$ cat config.mk
export PLATFORM = ihp-sg13g2
export DESIGN_NAME = uart_tx
export DESIGN_NICKNAME = d
export VERILOG_FILES = /design/src/rtl/uart_pkg.sv /design/src/rtl/uart_tx_bit_timer.sv /design/src/rtl/uart_tx.sv
export SDC_FILE = /design/constraint.sdc
export NUM_CORES = 1
export LEC_CHECK = 0
export BUFFER_PORTS_ARGS = -buffer_cell sg13g2_buf_2
export CORE_AREA = 20 20 106 109
export DETAILED_ROUTE_END_ITERATION = 12
export DIE_AREA = 0 0 126 129
export PLACE_DENSITY = 0.7
export SLEW_MARGIN = 25
export SYNTH_ARGS = -nofsm -noshare
export SYNTH_HDL_FRONTEND = slang
export SYNTH_SLANG_ARGS = --single-unit
$ cat constraint.sdc
create_clock -name clk -period 1.7 [get_ports clk]
set_input_delay 0.34 -clock clk [delete_from_list [all_inputs] [get_ports clk]]
set_output_delay 0.34 -clock clk [all_outputs]
set_load 0.01 [all_outputs]
$ cat src/rtl/uart_pkg.sv
// Shared UART definitions: frame constants, FSM state encoding and default widths.
// Used by both the transmit and receive paths.
package uart_pkg;
  localparam int DATA_WIDTH_DEF = 8;

  localparam logic START_BIT = 1'b0;
  localparam logic STOP_BIT  = 1'b1;
  localparam logic PAR_EVEN  = 1'b0;
  localparam logic PAR_ODD   = 1'b1;

  typedef enum logic [2:0] {IDLE, START, DATA, PARITY, STOP} uart_state_e;
endpackage

$ cat src/rtl/uart_tx_bit_timer.sv
// Per-bit cycle counter: counts 0..prescale-1 while run is high and pulses
// bit_done on the last cycle of each bit. A prescale of 0 behaves as 1.
module uart_tx_bit_timer #(
  parameter int PRESCALE_WIDTH = 6
) (
  input  logic                      clk,
  input  logic                      rst,
  input  logic                      run,
  input  logic [PRESCALE_WIDTH-1:0] prescale,
  output logic                      bit_done
);
  logic [PRESCALE_WIDTH-1:0] count;
  logic [PRESCALE_WIDTH-1:0] last;

  assign last     = (prescale == '0) ? '0 : prescale - 1'b1;
  assign bit_done = run && (count == last);

  always_ff @(posedge clk or posedge rst) begin
    if (rst)                  count <= '0;
    else if (!run || bit_done) count <= '0;
    else                      count <= count + 1'b1;
  end
endmodule

$ cat src/rtl/uart_tx.sv
// UART transmitter: start bit, DATA_WIDTH data bits LSB first, optional parity,
// stop bit; each bit held for Prescale clocks. TX_OUT and busy come straight from flops.
module uart_tx
  import uart_pkg::*;
#(
  parameter int DATA_WIDTH     = DATA_WIDTH_DEF,
  parameter int PRESCALE_WIDTH = 6
) (
  input  logic                      clk,
  input  logic                      rst,
  input  logic [DATA_WIDTH-1:0]     P_DATA,
  input  logic                      Data_Valid,
  input  logic                      PAR_EN,
  input  logic                      PAR_TYP,
  input  logic [PRESCALE_WIDTH-1:0] Prescale,
  output logic                      TX_OUT,
  output logic                      busy
);
  localparam int BW = (DATA_WIDTH > 1) ? $clog2(DATA_WIDTH) : 1;

  uart_state_e               state;
  logic [DATA_WIDTH-1:0]     shift;
  logic                      par_bit;
  logic                      par_en_q;
  logic [PRESCALE_WIDTH-1:0] prs_q;
  logic [BW-1:0]             bit_cnt;
  logic                      bit_done;

  uart_tx_bit_timer #(.PRESCALE_WIDTH(PRESCALE_WIDTH)) u_timer (
    .clk      (clk),
    .rst      (rst),
    .run      (state != IDLE),
    .prescale (prs_q),
    .bit_done (bit_done)
  );

  // TX_OUT is loaded with the next bit's value on the edge that ends the current bit,
  // so the line changes exactly on bit boundaries with no output decode.
  always_ff @(posedge clk or posedge rst) begin
    if (rst) begin
      state    <= IDLE;
      TX_OUT   <= STOP_BIT;
      busy     <= 1'b0;
      shift    <= '0;
      par_bit  <= 1'b0;
      par_en_q <= 1'b0;
      prs_q    <= '0;
      bit_cnt  <= '0;
    end else begin
      case (state)
        IDLE: if (Data_Valid) begin
          shift    <= P_DATA;
          par_bit  <= (^P_DATA) ^ (PAR_TYP == PAR_ODD);
          par_en_q <= PAR_EN;
          prs_q    <= Prescale;
          bit_cnt  <= '0;
          TX_OUT   <= START_BIT;
          busy     <= 1'b1;
          state    <= START;
        end
        START: if (bit_done) begin
          TX_OUT <= shift[0];
          state  <= DATA;
        end
        DATA: if (bit_done) begin
          if (bit_cnt == BW'(DATA_WIDTH - 1)) begin
            if (par_en_q) begin
              TX_OUT <= par_bit;
              state  <= PARITY;
            end else begin
              TX_OUT <= STOP_BIT;
              state  <= STOP;
            end
          end else begin
            shift   <= shift >> 1;
            TX_OUT  <= shift[1];
            bit_cnt <= bit_cnt + 1'b1;
          end
        end
        PARITY: if (bit_done) begin
          TX_OUT <= STOP_BIT;
          state  <= STOP;
        end
        STOP: if (bit_done) begin
          TX_OUT <= STOP_BIT;
          busy   <= 1'b0;
          state  <= IDLE;
        end
        default: begin
          TX_OUT <= STOP_BIT;
          busy   <= 1'b0;
          state  <= IDLE;
        end
      endcase
    end
  end
endmodule

==> results of run 1 <==
## layout make-up
type / instances / area (sq um) / share of cell area
clock buffers: 9 / 131 / 0.0370
clock inverters: 2 / 10.9 / 0.00308
inverters: 17 / 92.5 / 0.0262
multi-input cells: 147 / 1510 / 0.427
flip-flops and latches: 30 / 1470 / 0.416
repair buffers: 39 / 321 / 0.0910
## worst register-to-register path: stages, from the launching register on
cell,delay (ns)
sg13g2_dfrbpq_1,0.19
sg13g2_or4_1,0.24
sg13g2_or3_1,0.16
sg13g2_or4_1,0.20
sg13g2_o21ai_1,0.07
sg13g2_nand3_1,0.18
sg13g2_buf_1,0.18
sg13g2_nor3_1,0.13
sg13g2_a21o_1,0.09
## cells by family (layout without fill, tap and decap cells)
| logic type | Yosys count | in the layout | share of synthesized area |
|---|---|---|---|
| multiplexers | 5 | 5 | 0.0290 |
| AO/OA/AOI/OAI | 44 | 44 | 0.137 |
| XOR/XNOR | 18 | 18 | 0.0820 |
| flip-flops | 30 | 30 | 0.461 |
| AND/OR/NAND/NOR | 80 | 80 | 0.224 |
| buffers and inverters | 26 | 67 | 0.0666 |
## path summary, 6_finish.rpt
| path | slack [ns] | start | depth (start not counted) | to |
|---|---|---|---|---|
| min | 0.28 | Prescale[4] | 3 | prs_q[4]$_DFFE_PP0P_ |
| max reg2reg | 0.14 | prs_q[0]$_DFFE_PP0P_ | 8 | bit_cnt[0]$_DFFE_PP0P_ |
| min in group asynchronous | 0.47 | rst | 2 | u_timer.count[1]$_DFF_PP0_ |
| min reg2reg | 0.29 | bit_cnt[2]$_DFFE_PP0P_ | 2 | bit_cnt[2]$_DFFE_PP0P_ |
| max | 0.14 | prs_q[0]$_DFFE_PP0P_ | 8 | bit_cnt[0]$_DFFE_PP0P_ |
| max in group asynchronous | 0.96 | rst | 3 | prs_q[4]$_DFFE_PP0P_ |
## sequential cells by signal, indices dropped and copies added, names as in the netlist
name / cells
shift: 8
prs_q: 6
u_timer.count: 6
bit_cnt: 3
state: 3
TX_OUT: 1
busy: 1
par_bit: 1
par_en_q: 1
## power by group
part | switching (mW) | internal, mW | total, mW
sequential | 0.154 | 1.34 | 1.49
combinational | 0.406 | 0.357 | 0.763
clock | 0.167 | 0.196 | 0.363
## timing repair
action,in CTS,in global routing
hold buffers,0,0
setup endpoints to repair,0,8
setup buffers,0,2
gates resized for setup,0,1
## routing by layer
metal   track usage  wire length, um
Metal5            0                0
Metal2        0.119             2650
Metal4            0              110
Metal3       0.0785             2410
## per-stage QoR
step,hold WS (ns),utilization,cells
finish,0.279,0.497,244
global route,0.275,0.497,244
CTS,0.268,0.495,242
detailed placement,0.280,0.475,231
global placement,0.275,0.475,231
floorplan,0.263,-,203
## layout by cell type, fill, tap and decap left out
cell | Yosys | routed
sg13g2_xnor2_1 | 15 | 15
sg13g2_a22oi_1 | 9 | 9
sg13g2_or3_1 | 1 | 1
sg13g2_inv_1 | 17 | 19
sg13g2_and2_1 | 2 | 2
sg13g2_nand3_1 | 9 | 9
sg13g2_nand2b_1 | 12 | 12
sg13g2_buf_1 | 5 | 18
sg13g2_o21ai_1 | 20 | 20
sg13g2_nand4_1 | 1 | 1
sg13g2_a21oi_1 | 10 | 10
sg13g2_nand3b_1 | 1 | 1
sg13g2_or4_1 | 2 | 2
sg13g2_or2_1 | 5 | 5
sg13g2_a221oi_1 | 2 | 2
sg13g2_a21o_1 | 3 | 3
sg13g2_buf_4 | 2 | 9
sg13g2_and3_1 | 2 | 2
sg13g2_dfrbpq_1 | 30 | 30
sg13g2_nand2_1 | 17 | 17
sg13g2_nor2b_1 | 3 | 3
sg13g2_buf_2 | 1 | 21
sg13g2_mux2_1 | 4 | 4
sg13g2_nor3_1 | 7 | 7
sg13g2_nor4_1 | 3 | 3
sg13g2_nor4_2 | 1 | 1
sg13g2_nor2_1 | 14 | 14
sg13g2_mux2_2 | 1 | 1
sg13g2_xor2_1 | 3 | 3
==> summary.md, run 1 <==
| Metric | Value |
|---|---|
| Status | `complete, no violations` |
| Avg Vias per Cell | `approximately 6` |
| Leak pwr | `239 nW` |
| Maximum level of the CTS H-tree | `3` |
| Core Region | `0.00711 sq mm` |
| Most instantiated cells after synthesis | `sg13g2_dfrbpq_1, sg13g2_o21ai_1, sg13g2_inv_1, sg13g2_nand2_1, sg13g2_xnor2_1` |
| CP bufs+invs | `1` |
| Min-Delay Path Class | `input port to register` |
| Signal arrival time at the worst endpoint | `about 1.7 ns` |
| Library cell with the largest summed area after synthesis | `sg13g2_dfrbpq_1` |
| Maximum clock path buffer count | `2` |
| Critical Path, Cell by Cell | `or4_1 -> or3_1 -> or4_1 -> o21ai_1 -> nand3_1 -> buf_1 -> nor3_1 -> a21o_1` |
| Die boundary height | `129 um` |
| Peak VDD IR | `5.65 mV` |
| Synth Area per Inst | `about 16 sq um` |
| Fraction of the cycle the final worst path needs | `0.919` |
| Effective utilization at floorplan | `0.449` |
| Period minus WS final | `approximately 1.6 ns` |
| Final wirelength | `approximately 5200 um` |
| Std-Cell Rows | `22` |
| Library cell used as clock root buffer | `sg13g2_buf_4` |
| Kind of end point of the critical path | `register` |
| Final Total Pwr | `approximately 2.6 mW` |
| TritonCTS Buffers | `9` |
| Highest net fanout along the worst path | `8` |
| Via Count | `~1,500` |
| CTS tree | `done` |
| Worst-Skew Late Latency | `roughly 0.22 ns` |
| Library cell contributing the largest single delay on the critical path | `sg13g2_or4_1` |
| Router iterations before antenna repair | `4` |
| Category of the most critical setup path | `register to register` |
| Final non-filler cell area | `0.00353 sq mm` |
| WL/cell | `around 21 um` |
| Total Negative Setup Slacks | `0 ns` |
| Number of warning messages in the yosys log | `1` |
| Synthesized area | `0.00319 sq mm` |
| Top flip-flop cell by instance count after synthesis | `sg13g2_dfrbpq_1` |
| Number of hold violations in the final report | `0` |
| Worst path most repeated cell | `sg13g2_or4_1` |
| Setup violators final | `0` |
| Die area | `~0.016 sq mm` |
| Unrepaired setup endpoints after global routing | `false` |
| Power Density | `around 740 mW/mm^2` |
| Dpl cell area | `0.00337 sq mm` |
| Final number of max-transition violations | `0` |
| Sequential fraction of the synthesis area | `0.461` |
| Number of filler cells placed in the layout | `between 400 and 500` |
| Number of antenna violations at the first check in global routing | `0` |
| Residual overflow from global routing | `0` |
| Number of nets produced by synthesis | `around 220` |
| Count of unique library cells instantiated by Yosys | `30` |
| Global-route wire length before repair | `roughly 8500 um` |
| Register bit total from synthesis | `30` |
| Max-fanout violation count | `0` |
| Vias in the first global route | `about 1,500` |
| Tapcell Cnt | `0` |
| Kind of launch point of the worst setup path | `register` |
| Syn-to-layout area delta | `10.8%` |
| Leading post-synthesis cells by cell area | `sg13g2_dfrbpq_1, sg13g2_xnor2_1, sg13g2_o21ai_1, sg13g2_nand2_1, sg13g2_nand2b_1` |
| Clock-pin slew of the registers on the worst-case setup and hold paths | `approximately 0.040 ns` |
| Post-route worst setup slack | `0.138 ns` |
| Total Routing Usage GR | `0.0479` |
| Global placer's final weighted congestion | `0.487` |
| Most repeated cell in the gate-level netlist after synthesis | `sg13g2_dfrbpq_1` |
| CP max stage delay | `around 0.24 ns` |
| Iteration-0 DRC count of the detailed router | `~70` |
| Number of primary I/O pins | `21` |
| Pre-CTS setup slack | `~0.13 ns` |
| Final layout net count | `around 260` |
| Antenna-violating nets left | `0` |
| Required time worst endpoint | `~1.8 ns` |
| Post-DP HPWL | `roughly 4000 um` |
| Worst path top cell family by delay | `simple AND/OR/NAND/NOR gates` |
| Clk sinks | `30` |
| Gate Count Post-Synth | `between 200 and 250` |
| Number of inserted diodes | `0` |
| Reported max-cap violation count | `0` |
| Maximum achievable frequency | `between 600 and 700 MHz` |
| Remaining routing DRC violations | `0` |
| Largest net degree at the start of global routing | `9` |
| Transition time at the pin with the least slew margin | `around 0.25 ns` |
| Fraction of final layout cells with drive strength greater than 1 | `0.131` |
| Max-Slew Margin vs Limit | `0.900` |
| Quantity of I/O buffers inserted on ports | `20` |
| Horizontal die dimension | `~130 um` |
| Area fraction of the dominant cell type after synthesis | `0.461` |
| Worst setup skew after layout | `between 0.005 and 0.006 ns` |
Power figures use the tool's default switching activity.
==> run 2: changes to the inputs <==
--- a/config.mk
+++ b/config.mk
@@ -6,10 +6,13 @@
 export NUM_CORES = 1
 export LEC_CHECK = 0
 export BUFFER_PORTS_ARGS = -buffer_cell sg13g2_buf_2
-export CORE_AREA = 20 20 106 109
+export CAP_MARGIN = 20
+export CELL_PAD_IN_SITES_DETAIL_PLACEMENT = 1
+export CELL_PAD_IN_SITES_GLOBAL_PLACEMENT = 2
+export CORE_AREA = 20 20 113 116
 export DETAILED_ROUTE_END_ITERATION = 12
-export DIE_AREA = 0 0 126 129
-export PLACE_DENSITY = 0.7
+export DIE_AREA = 0 0 133 136
+export PLACE_DENSITY = 0.86
 export SLEW_MARGIN = 25
 export SYNTH_ARGS = -nofsm -noshare
 export SYNTH_HDL_FRONTEND = slang
==> run 2 against run 1 <==
Sequential cell count is the same. Critical path depth grew 1. Sequential power is essentially flat. Die area grew 11%. Sequential share of layout area shrank 0.064 points. Count of clock-buffer cells in the layout is the same. First-iteration DRC count shrank 10%. Clock skew shrank 0.0027 ns. Routed wire length grew 16%. Largest cell class unchanged. Maximum frequency grew 0.64%. Register-to-register slack is essentially flat. Clock power is essentially flat.
==> summary.md, run 2 (synthesized netlist as in run 1, its figures left out) <==
| Metric | Value |
|---|---|
| WL/cell | `24.5 um (+16%)` |
| Number of flip-flops in the largest register | `8 (unchanged)` |
| Final layout net count | `263 (unchanged)` |
| Effective utilization at floorplan | `0.379 (-0.0694)` |
| Antenna-violating nets left | `0 (unchanged)` |
| Critical register-to-register path endpoint | `shift[2]$_DFFE_PP0P_` |
| Unrepaired setup endpoints after global routing | `false` |
| Global placer's final weighted congestion | `0.490 (+0.55%)` |
| Fraction of the cycle the final worst path needs | `0.913 (-0.00587)` |
| Syn-to-layout area delta | `10.9%` |
| CP bufs+invs | `2 (+1)` |
| Largest net degree at the start of global routing | `9 (unchanged)` |
| Iteration-0 DRC count of the detailed router | `61 (-10%)` |
| Number of filler cells placed in the layout | `609 (+44%)` |
| Peak VDD IR | `7.62 mV (+35%)` |
| Die boundary height | `136 um (+5.4%)` |
| Transition time at the pin with the least slew margin | `0.241 ns (-0.00852 ns)` |
| Worst min-delay path endpoint | `par_en_q$_DFFE_PP0P_` |
| Library cell used as clock root buffer | `sg13g2_buf_4` |
| Library cell contributing the largest single delay on the critical path | `sg13g2_dfrbpq_1` |
| Max-Slew Margin vs Limit | `0.904 (+0.00340)` |
| DR WL Metal4 | `97 um (-12%)` |
| Vias in the first global route | `1,629 (+8.0%)` |
| Flop-to-flop setup slack | `0.15 ns (about the same)` |
| Kind of end point of the critical path | `register` |
| Residual overflow from global routing | `0 (unchanged)` |
| Biggest registers after layout | `shift x8, prs_q x6, u_timer.count x6` |
| Maximum clock path buffer count | `2 (unchanged)` |
| Share of total power in the clock network | `0.138 (about the same)` |
| Status | `complete, no violations` |
| Highest-count cells in the layout ignoring fill and taps | `sg13g2_dfrbpq_1, sg13g2_buf_2, sg13g2_o21ai_1, sg13g2_inv_1, sg13g2_buf_1` |
| Highest net fanout along the worst path | `7 (-1)` |
| Total Negative Setup Slacks | `0 ns (unchanged)` |
| Period minus WS final | `1.55 ns (-0.00998 ns)` |
| Power Density | `750 mW/mm^2 (+1.1%)` |
| Total Routing Usage GR | `0.0497 (+0.00183)` |
| Most frequent standard cell in the layout excluding fill and tap cells | `sg13g2_dfrbpq_1` |
| Clk sinks | `30 (unchanged)` |
| Maximum level of the CTS H-tree | `3 (unchanged)` |
| Number of antenna violations at the first check in global routing | `0 (unchanged)` |
| Core Region | `0.00840 sq mm (+18%)` |
| Share of total power in combinational logic | `0.299 (+0.008)` |
| Worst-Skew Late Latency | `0.22 ns (about the same)` |
| Number of hold violations in the final report | `0 (unchanged)` |
| Worst path top cell family by delay | `simple AND/OR/NAND/NOR gates` |
| Category of the most critical setup path | `register to register` |
| Max-fanout violation count | `0 (unchanged)` |
| Setup violators final | `0 (unchanged)` |
| Metal3 routed wirelength | `2720 um (+13%)` |
| Startpoint of the worst hold path | `PAR_EN` |
| Final number of max-transition violations | `0 (unchanged)` |
| Via Count | `1,493 (+2.5%)` |
| Post-DP HPWL | `4530 um (+12%)` |
| Hold Path Cell Cnt | `3 (unchanged)` |
| Int Power | `1.89 mW (+0.15%)` |
| Metal2 wire length | `3170 um (+19%)` |
| Die area | `0.0181 sq mm (+11%)` |
| Worst Hold Margin | `0.287 ns (+0.00838 ns)` |
| Min-Delay Path Class | `input port to register` |
| Clock-pin slew of the registers on the worst-case setup and hold paths | `0.04 ns (about the same)` |
| Final wirelength | `5980 um (+16%)` |
| Remaining routing DRC violations | `0 (unchanged)` |
| Horizontal die dimension | `133 um (+5.6%)` |
| Fraction of final layout cells with drive strength greater than 1 | `0.135 (+0.00410)` |
| Critical Path, Cell by Cell | `buf_1 -> xor2_1 -> a21oi_1 -> or4_1 -> o21ai_1 -> and3_1 -> o21ai_1 -> buf_1 -> a22oi_1` |
| Router iterations before antenna repair | `4 (unchanged)` |
| Total of hold buffers inserted after clock tree synthesis | `0 (unchanged)` |
| Std-Cell Rows | `24 (+9.1%)` |
| Avg Vias per Cell | `6.12 (+2.5%)` |
| Required time worst endpoint | `1.79 ns (-0.02 ns)` |
| Switching Share | `0.285 (+0.00785)` |
| Number of inserted diodes | `0 (unchanged)` |
| Critical register-to-register path startpoint | `prs_q[0]$_DFFE_PP0P_` |
| Quantity of I/O buffers inserted on ports | `20 (unchanged)` |
| Tapcell Cnt | `0 (unchanged)` |
| CTS tree | `done` |
| Top reg by flops | `shift` |
| TritonCTS Buffers | `9 (unchanged)` |
| Logic depth of the worst register-to-register path | `9 (+1)` |
| Global-route wire length before repair | `9760 um (+15%)` |
| Number of primary I/O pins | `21 (unchanged)` |
| Maximum achievable frequency | `644 MHz (+0.64%)` |
| Part of the total power dissipated in sequential elements | `0.563 (-0.007)` |
| Leak pwr | `296 nW (+24%)` |
| Kind of launch point of the worst setup path | `register` |
| Signal arrival time at the worst endpoint | `1.64 ns (-0.03 ns)` |
| CP max stage delay | `0.21 ns (-0.03 ns)` |
| Reported max-cap violation count | `0 (unchanged)` |
| Sw power | `0.756 mW (+4.1%)` |
| Worst setup skew after layout | `0.00289 ns (-0.00272 ns)` |
run 2: cell count changes in the layout (fill, tap and decap cells not counted):
cell             previous run  this run
sg13g2_nand2b_2             0         1
sg13g2_nand2b_1            12        11
run 2: cell type report:
class                           count  area [sq um]  share of cell area
Inverter                           17          92.5              0.0262
Multi-Input combinational cell    147          1510               0.427
Sequential cell                    30          1470               0.416
Timing Repair Buffer               39           321              0.0908
Clock buffer                        9           131              0.0369
Clock inverter                      2          10.9             0.00308
run 2: layer usage:
metal / part of all wire / global-route usage / vias to the layer above
Metal5: 0 / 0 / -
Metal4: 0.016 / 0.000810 / 0
Metal3: 0.45 / 0.0803 / 23
Metal2: 0.53 / 0.124 / 673
Metal1: - / - / 797
run 2: worst max path at each step:
| stage | start | to | cells after the start |
|---|---|---|---|
| floorplan | prs_q[0]$_DFFE_PP0P_ | shift[0]$_DFFE_PP0P_ | 9 |
| finish | prs_q[0]$_DFFE_PP0P_ | shift[2]$_DFFE_PP0P_ | 9 |
| global route | prs_q[2]$_DFFE_PP0P_ | shift[2]$_DFFE_PP0P_ | 9 |
| detailed placement | prs_q[0]$_DFFE_PP0P_ | bit_cnt[0]$_DFFE_PP0P_ | 9 |
| global placement | prs_q[3]$_DFFE_PP0P_ | shift[7]$_DFFE_PP0P_ | 8 |
| CTS | prs_q[0]$_DFFE_PP0P_ | bit_cnt[0]$_DFFE_PP0P_ | 9 |
run 2: power groups by stage:
stage	sequential, mW	combinational, mW	clock [mW]
floorplan	1.47	0.643	0
global route	1.52	0.901	0.408
detailed placement	1.50	0.781	0
global placement	1.50	0.769	0
CTS	1.49	0.792	0.379
finish	1.49	0.793	0.365
run 2: per-stage QoR:
stage / worst slack [ns] / area, sq um / std cells / util / total power, mW
after floorplan: 0.203 / 3190 / 203 / - / 2.11
after global placement: 0.208 / 3380 / 232 / 0.402 / 2.27
after detailed placement: 0.170 / 3380 / 232 / 0.402 / 2.28
after CTS: 0.126 / 3520 / 243 / 0.419 / 2.66
after global routing: 0.00181 / 3540 / 244 / 0.421 / 2.82
final: 0.148 / 3540 / 244 / 0.421 / 2.65
run 2: worst register-to-register path, stage delays in order, from the launching register on:
cell             delay (ns)
sg13g2_dfrbpq_1        0.21
sg13g2_buf_1           0.16
sg13g2_xor2_1          0.17
sg13g2_a21oi_1         0.09
sg13g2_or4_1           0.19
sg13g2_o21ai_1         0.07
sg13g2_and3_1          0.19
sg13g2_o21ai_1         0.09
sg13g2_buf_1           0.13
sg13g2_a22oi_1         0.10
run 2: what timing repair did:
| item | CTS | global route |
|---|---|---|
| gates resized for setup | 0 | 2 |
| setup buffers | 0 | 1 |
| setup endpoints to repair | 0 | 11 |
==> run 3: changes to the inputs <==
==> config.mk (replaced) <==
export PLATFORM = ihp-sg13g2
export DESIGN_NAME = uart_tx
export DESIGN_NICKNAME = d
export VERILOG_FILES = /design/src/rtl/uart_pkg.sv /design/src/rtl/uart_tx_bit_timer.sv /design/src/rtl/uart_tx.sv
export SDC_FILE = /design/constraint.sdc
export NUM_CORES = 1
export LEC_CHECK = 0
export BUFFER_PORTS_ARGS = -buffer_cell sg13g2_buf_2
export CAP_MARGIN = 20
export CORE_AREA = 20 20 106 109
export DETAILED_ROUTE_END_ITERATION = 12
export DIE_AREA = 0 0 126 129
export PLACE_DENSITY = 0.7
export SLEW_MARGIN = 20
export SYNTH_ARGS = -nofsm -noshare
export SYNTH_HDL_FRONTEND = slang
export SYNTH_SLANG_ARGS = --single-unit
==> constraint.sdc (replaced) <==
create_clock -name clk -period 1.89 [get_ports clk]
set_input_delay 0.378 -clock clk [delete_from_list [all_inputs] [get_ports clk]]
set_output_delay 0.378 -clock clk [all_outputs]
set_load 0.01 [all_outputs]
==> run 3 against run 2 <==
Final cell count down 2.0%. Sequential power down 9%. Final area down 1.2%. Die area down 10%. Sequential share of layout area up 0.50 points. Routed wire length down 11%. Clock skew up 0.0021 ns. Sequential cell count unchanged. Register-to-register slack better by 0.06 ns. Critical path type unchanged. Largest cell class unchanged. Largest power group unchanged.
==> summary.md, run 3 (synthesized netlist as in run 1, its figures left out) <==
| Metric | Value |
|---|---|
| Multi-input gate area in the final layout | `0.00151 sq mm (-0.36%)` |
| Final Total Pwr | `2.34 mW (-12%)` |
| Iteration-0 DRC count of the detailed router | `82 (+34%)` |
| Die area | `0.0163 sq mm (-10%)` |
| Critical Path, Cell by Cell | `or4_1 -> or3_1 -> or4_1 -> o21ai_1 -> and3_1 -> o21ai_1 -> buf_1 -> a22oi_1` |
| Post-CTS setup buffer count | `0 (unchanged)` |
| Std-Cell Rows | `22 (-8.3%)` |
| Number of antenna violations at the first check in global routing | `0 (unchanged)` |
| Library cell contributing the largest single delay on the critical path | `sg13g2_or4_1` |
| Number of inserted diodes | `0 (unchanged)` |
| Tapcell Cnt | `0 (unchanged)` |
| Antenna-violating nets left | `0 (unchanged)` |
| Share of total power in the clock network | `0.138 (about the same)` |
| Unrepaired setup endpoints after global routing | `false` |
| Number of primary I/O pins | `21 (unchanged)` |
| Final wirelength | `5300 um (-11%)` |
| Maximum clock path buffer count | `2 (unchanged)` |
| Post-DP HPWL | `4120 um (-9.0%)` |
| Power Density | `670 mW/mm^2 (-11%)` |
| Remaining routing DRC violations | `0 (unchanged)` |
| Sw power | `0.650 mW (-14%)` |
| CTS tree | `done` |
| Die boundary height | `129 um (-5.1%)` |
| Largest net degree at the start of global routing | `9 (unchanged)` |
| Worst setup skew after layout | `0.00495 ns (+0.00207 ns)` |
| Syn-to-layout area delta | `9.62%` |
| Final std cells w/o fill | `239 (-2.0%)` |
| Global placer's final weighted congestion | `0.486 (-0.94%)` |
| Top reg by flops | `shift` |
| Number of hold violations in the final report | `0 (unchanged)` |
| Total Negative Setup Slacks | `0 ns (unchanged)` |
| CP max stage delay | `0.26 ns (+0.05 ns)` |
| Cells resized by post-CTS repair | `0 (unchanged)` |
| Global-route wire length before repair | `8600 um (-12%)` |
| Signal arrival time at the worst endpoint | `1.77 ns (+0.13 ns)` |
| Effective utilization at floorplan | `0.449 (+0.0694)` |
| Total Routing Usage GR | `0.0496 (-0.000113)` |
| Clk sinks | `30 (unchanged)` |
| Library cell used as clock root buffer | `sg13g2_buf_4` |
| Leak pwr | `238 nW (-20%)` |
| Final layout net count | `258 (-1.9%)` |
| Most frequent standard cell in the layout excluding fill and tap cells | `sg13g2_dfrbpq_1` |
| Maximum achievable frequency | `594 MHz (-7.9%)` |
| Part of the total power dissipated in sequential elements | `0.575 (+0.012)` |
| Category of the most critical setup path | `register to register` |
| Clock-pin slew of the registers on the worst-case setup and hold paths | `0.04 ns (about the same)` |
| Vias in the first global route | `1,470 (-9.8%)` |
| Max-fanout violation count | `0 (unchanged)` |
| Quantity of I/O buffers inserted on ports | `20 (unchanged)` |
| Peak VDD IR | `4.14 mV (-46%)` |
| Period minus WS final | `1.68 ns (+0.133 ns)` |
| Highest-count cells in the layout ignoring fill and taps | `sg13g2_dfrbpq_1, sg13g2_buf_2, sg13g2_o21ai_1, sg13g2_inv_1, sg13g2_nand2_1` |
| Kind of end point of the critical path | `register` |
| Switching Share | `0.278 (-0.00768)` |
| Biggest registers after layout | `shift x8, prs_q x6, u_timer.count x6` |
| Maximum level of the CTS H-tree | `3 (unchanged)` |
| Transition time at the pin with the least slew margin | `0.244 ns (+0.00273 ns)` |
| Residual overflow from global routing | `0 (unchanged)` |
| Total of hold buffers inserted after clock tree synthesis | `0 (unchanged)` |
| Via Count | `1,437 (-3.8%)` |
| Required time worst endpoint | `1.98 ns (+0.19 ns)` |
| Number of placed cells counting well taps | `228 (-1.7%)` |
| Setup violators final | `0 (unchanged)` |
| Sequential cell area | `0.00147 sq mm (unchanged)` |
| Highest net fanout along the worst path | `8 (+1)` |
| Fraction of the cycle the final worst path needs | `0.891 (-0.0217)` |
| Min-Delay Path Class | `register to register` |
| Final number of max-transition violations | `0 (unchanged)` |
| Horizontal die dimension | `126 um (-5.3%)` |
| Worst Hold Margin | `0.288 ns (+0.000484 ns)` |
| Max-Slew Margin vs Limit | `0.903 (-0.00109)` |
| Router iterations before antenna repair | `4 (unchanged)` |
| Reported max-cap violation count | `0 (unchanged)` |
| Int Power | `1.69 mW (-11%)` |
| WL/cell | `22.2 um (-9.5%)` |
| Fraction of final layout cells with drive strength greater than 1 | `0.134 (-0.00135)` |
| Kind of launch point of the worst setup path | `register` |
| Status | `complete, no violations` |
| TritonCTS Buffers | `9 (unchanged)` |
| Core Region | `0.00711 sq mm (-15%)` |
| Avg Vias per Cell | `6.01 (-1.7%)` |
| Share of total power in combinational logic | `0.287 (-0.012)` |
| Worst-Skew Late Latency | `0.22 ns (about the same)` |
| Number of flip-flops in the largest register | `8 (unchanged)` |
| Number of filler cells placed in the layout | `434 (-29%)` |
## run 3: cell count changes in the layout (fill, tap and decap cells not counted), sizes merged
cell	before	now
buf	48	43
## run 3: path summary, 6_finish.rpt
kind | from | slack [ns] | cells after the start | endpoint
min in group asynchronous | rst | 0.49 | 2 | u_timer.count[2]$_DFF_PP0_
hold / removal | state[2]$_DFFE_PP0P_ | 0.29 | 1 | state[1]$_DFFE_PP0P_
setup / recovery | prs_q[1]$_DFFE_PP0P_ | 0.21 | 8 | shift[3]$_DFFE_PP0P_
max in group asynchronous | rst | 0.95 | 4 | shift[4]$_DFFE_PP0P_
hold reg to reg | state[2]$_DFFE_PP0P_ | 0.29 | 1 | state[1]$_DFFE_PP0P_
setup reg to reg | prs_q[1]$_DFFE_PP0P_ | 0.21 | 8 | shift[3]$_DFFE_PP0P_
## run 3: power groups by stage
| stage | registers (mW) | clock network (mW) | logic [mW] |
|---|---|---|---|
| after floorplan | 1.32 | 0 | 0.579 |
| after global placement | 1.35 | 0 | 0.653 |
| after detailed placement | 1.36 | 0 | 0.666 |
| after CTS | 1.35 | 0.331 | 0.667 |
| after global routing | 1.37 | 0.364 | 0.749 |
| final | 1.35 | 0.323 | 0.671 |
## run 3: critical path: cells and delay by family, from the launching register on
family	cells	cell delay (ns)
compound gates	3	0.30
buf+inv	1	0.15
flops	1	0.25
simple gates	4	0.86
## run 3: metrics by stage
step           utilization  setup WS (ns)  area (sq um)
6_report             0.492          0.205          3490
3_5_place_dp         0.472          0.240          3350
4_1_cts              0.492          0.212          3490
2_1_floorplan            -          0.393          3190
3_3_place_gp         0.472          0.307          3350
5_1_grt              0.492         0.0863          3490
## run 3: metal layers
metal,global-route usage,routed length (um),vias up
Metal5,0,0,-
Metal4,0,105,0
Metal1,-,-,786
Metal3,0.0771,2280,23
Metal2,0.128,2920,628
## run 3: layout make-up
type,count,area share
clock buffer,9,0.0374
clock inverter,2,0.00312
sequential,30,0.421
multi-input combinational,147,0.431
timing repair buffer,34,0.0815
inverter,17,0.0265
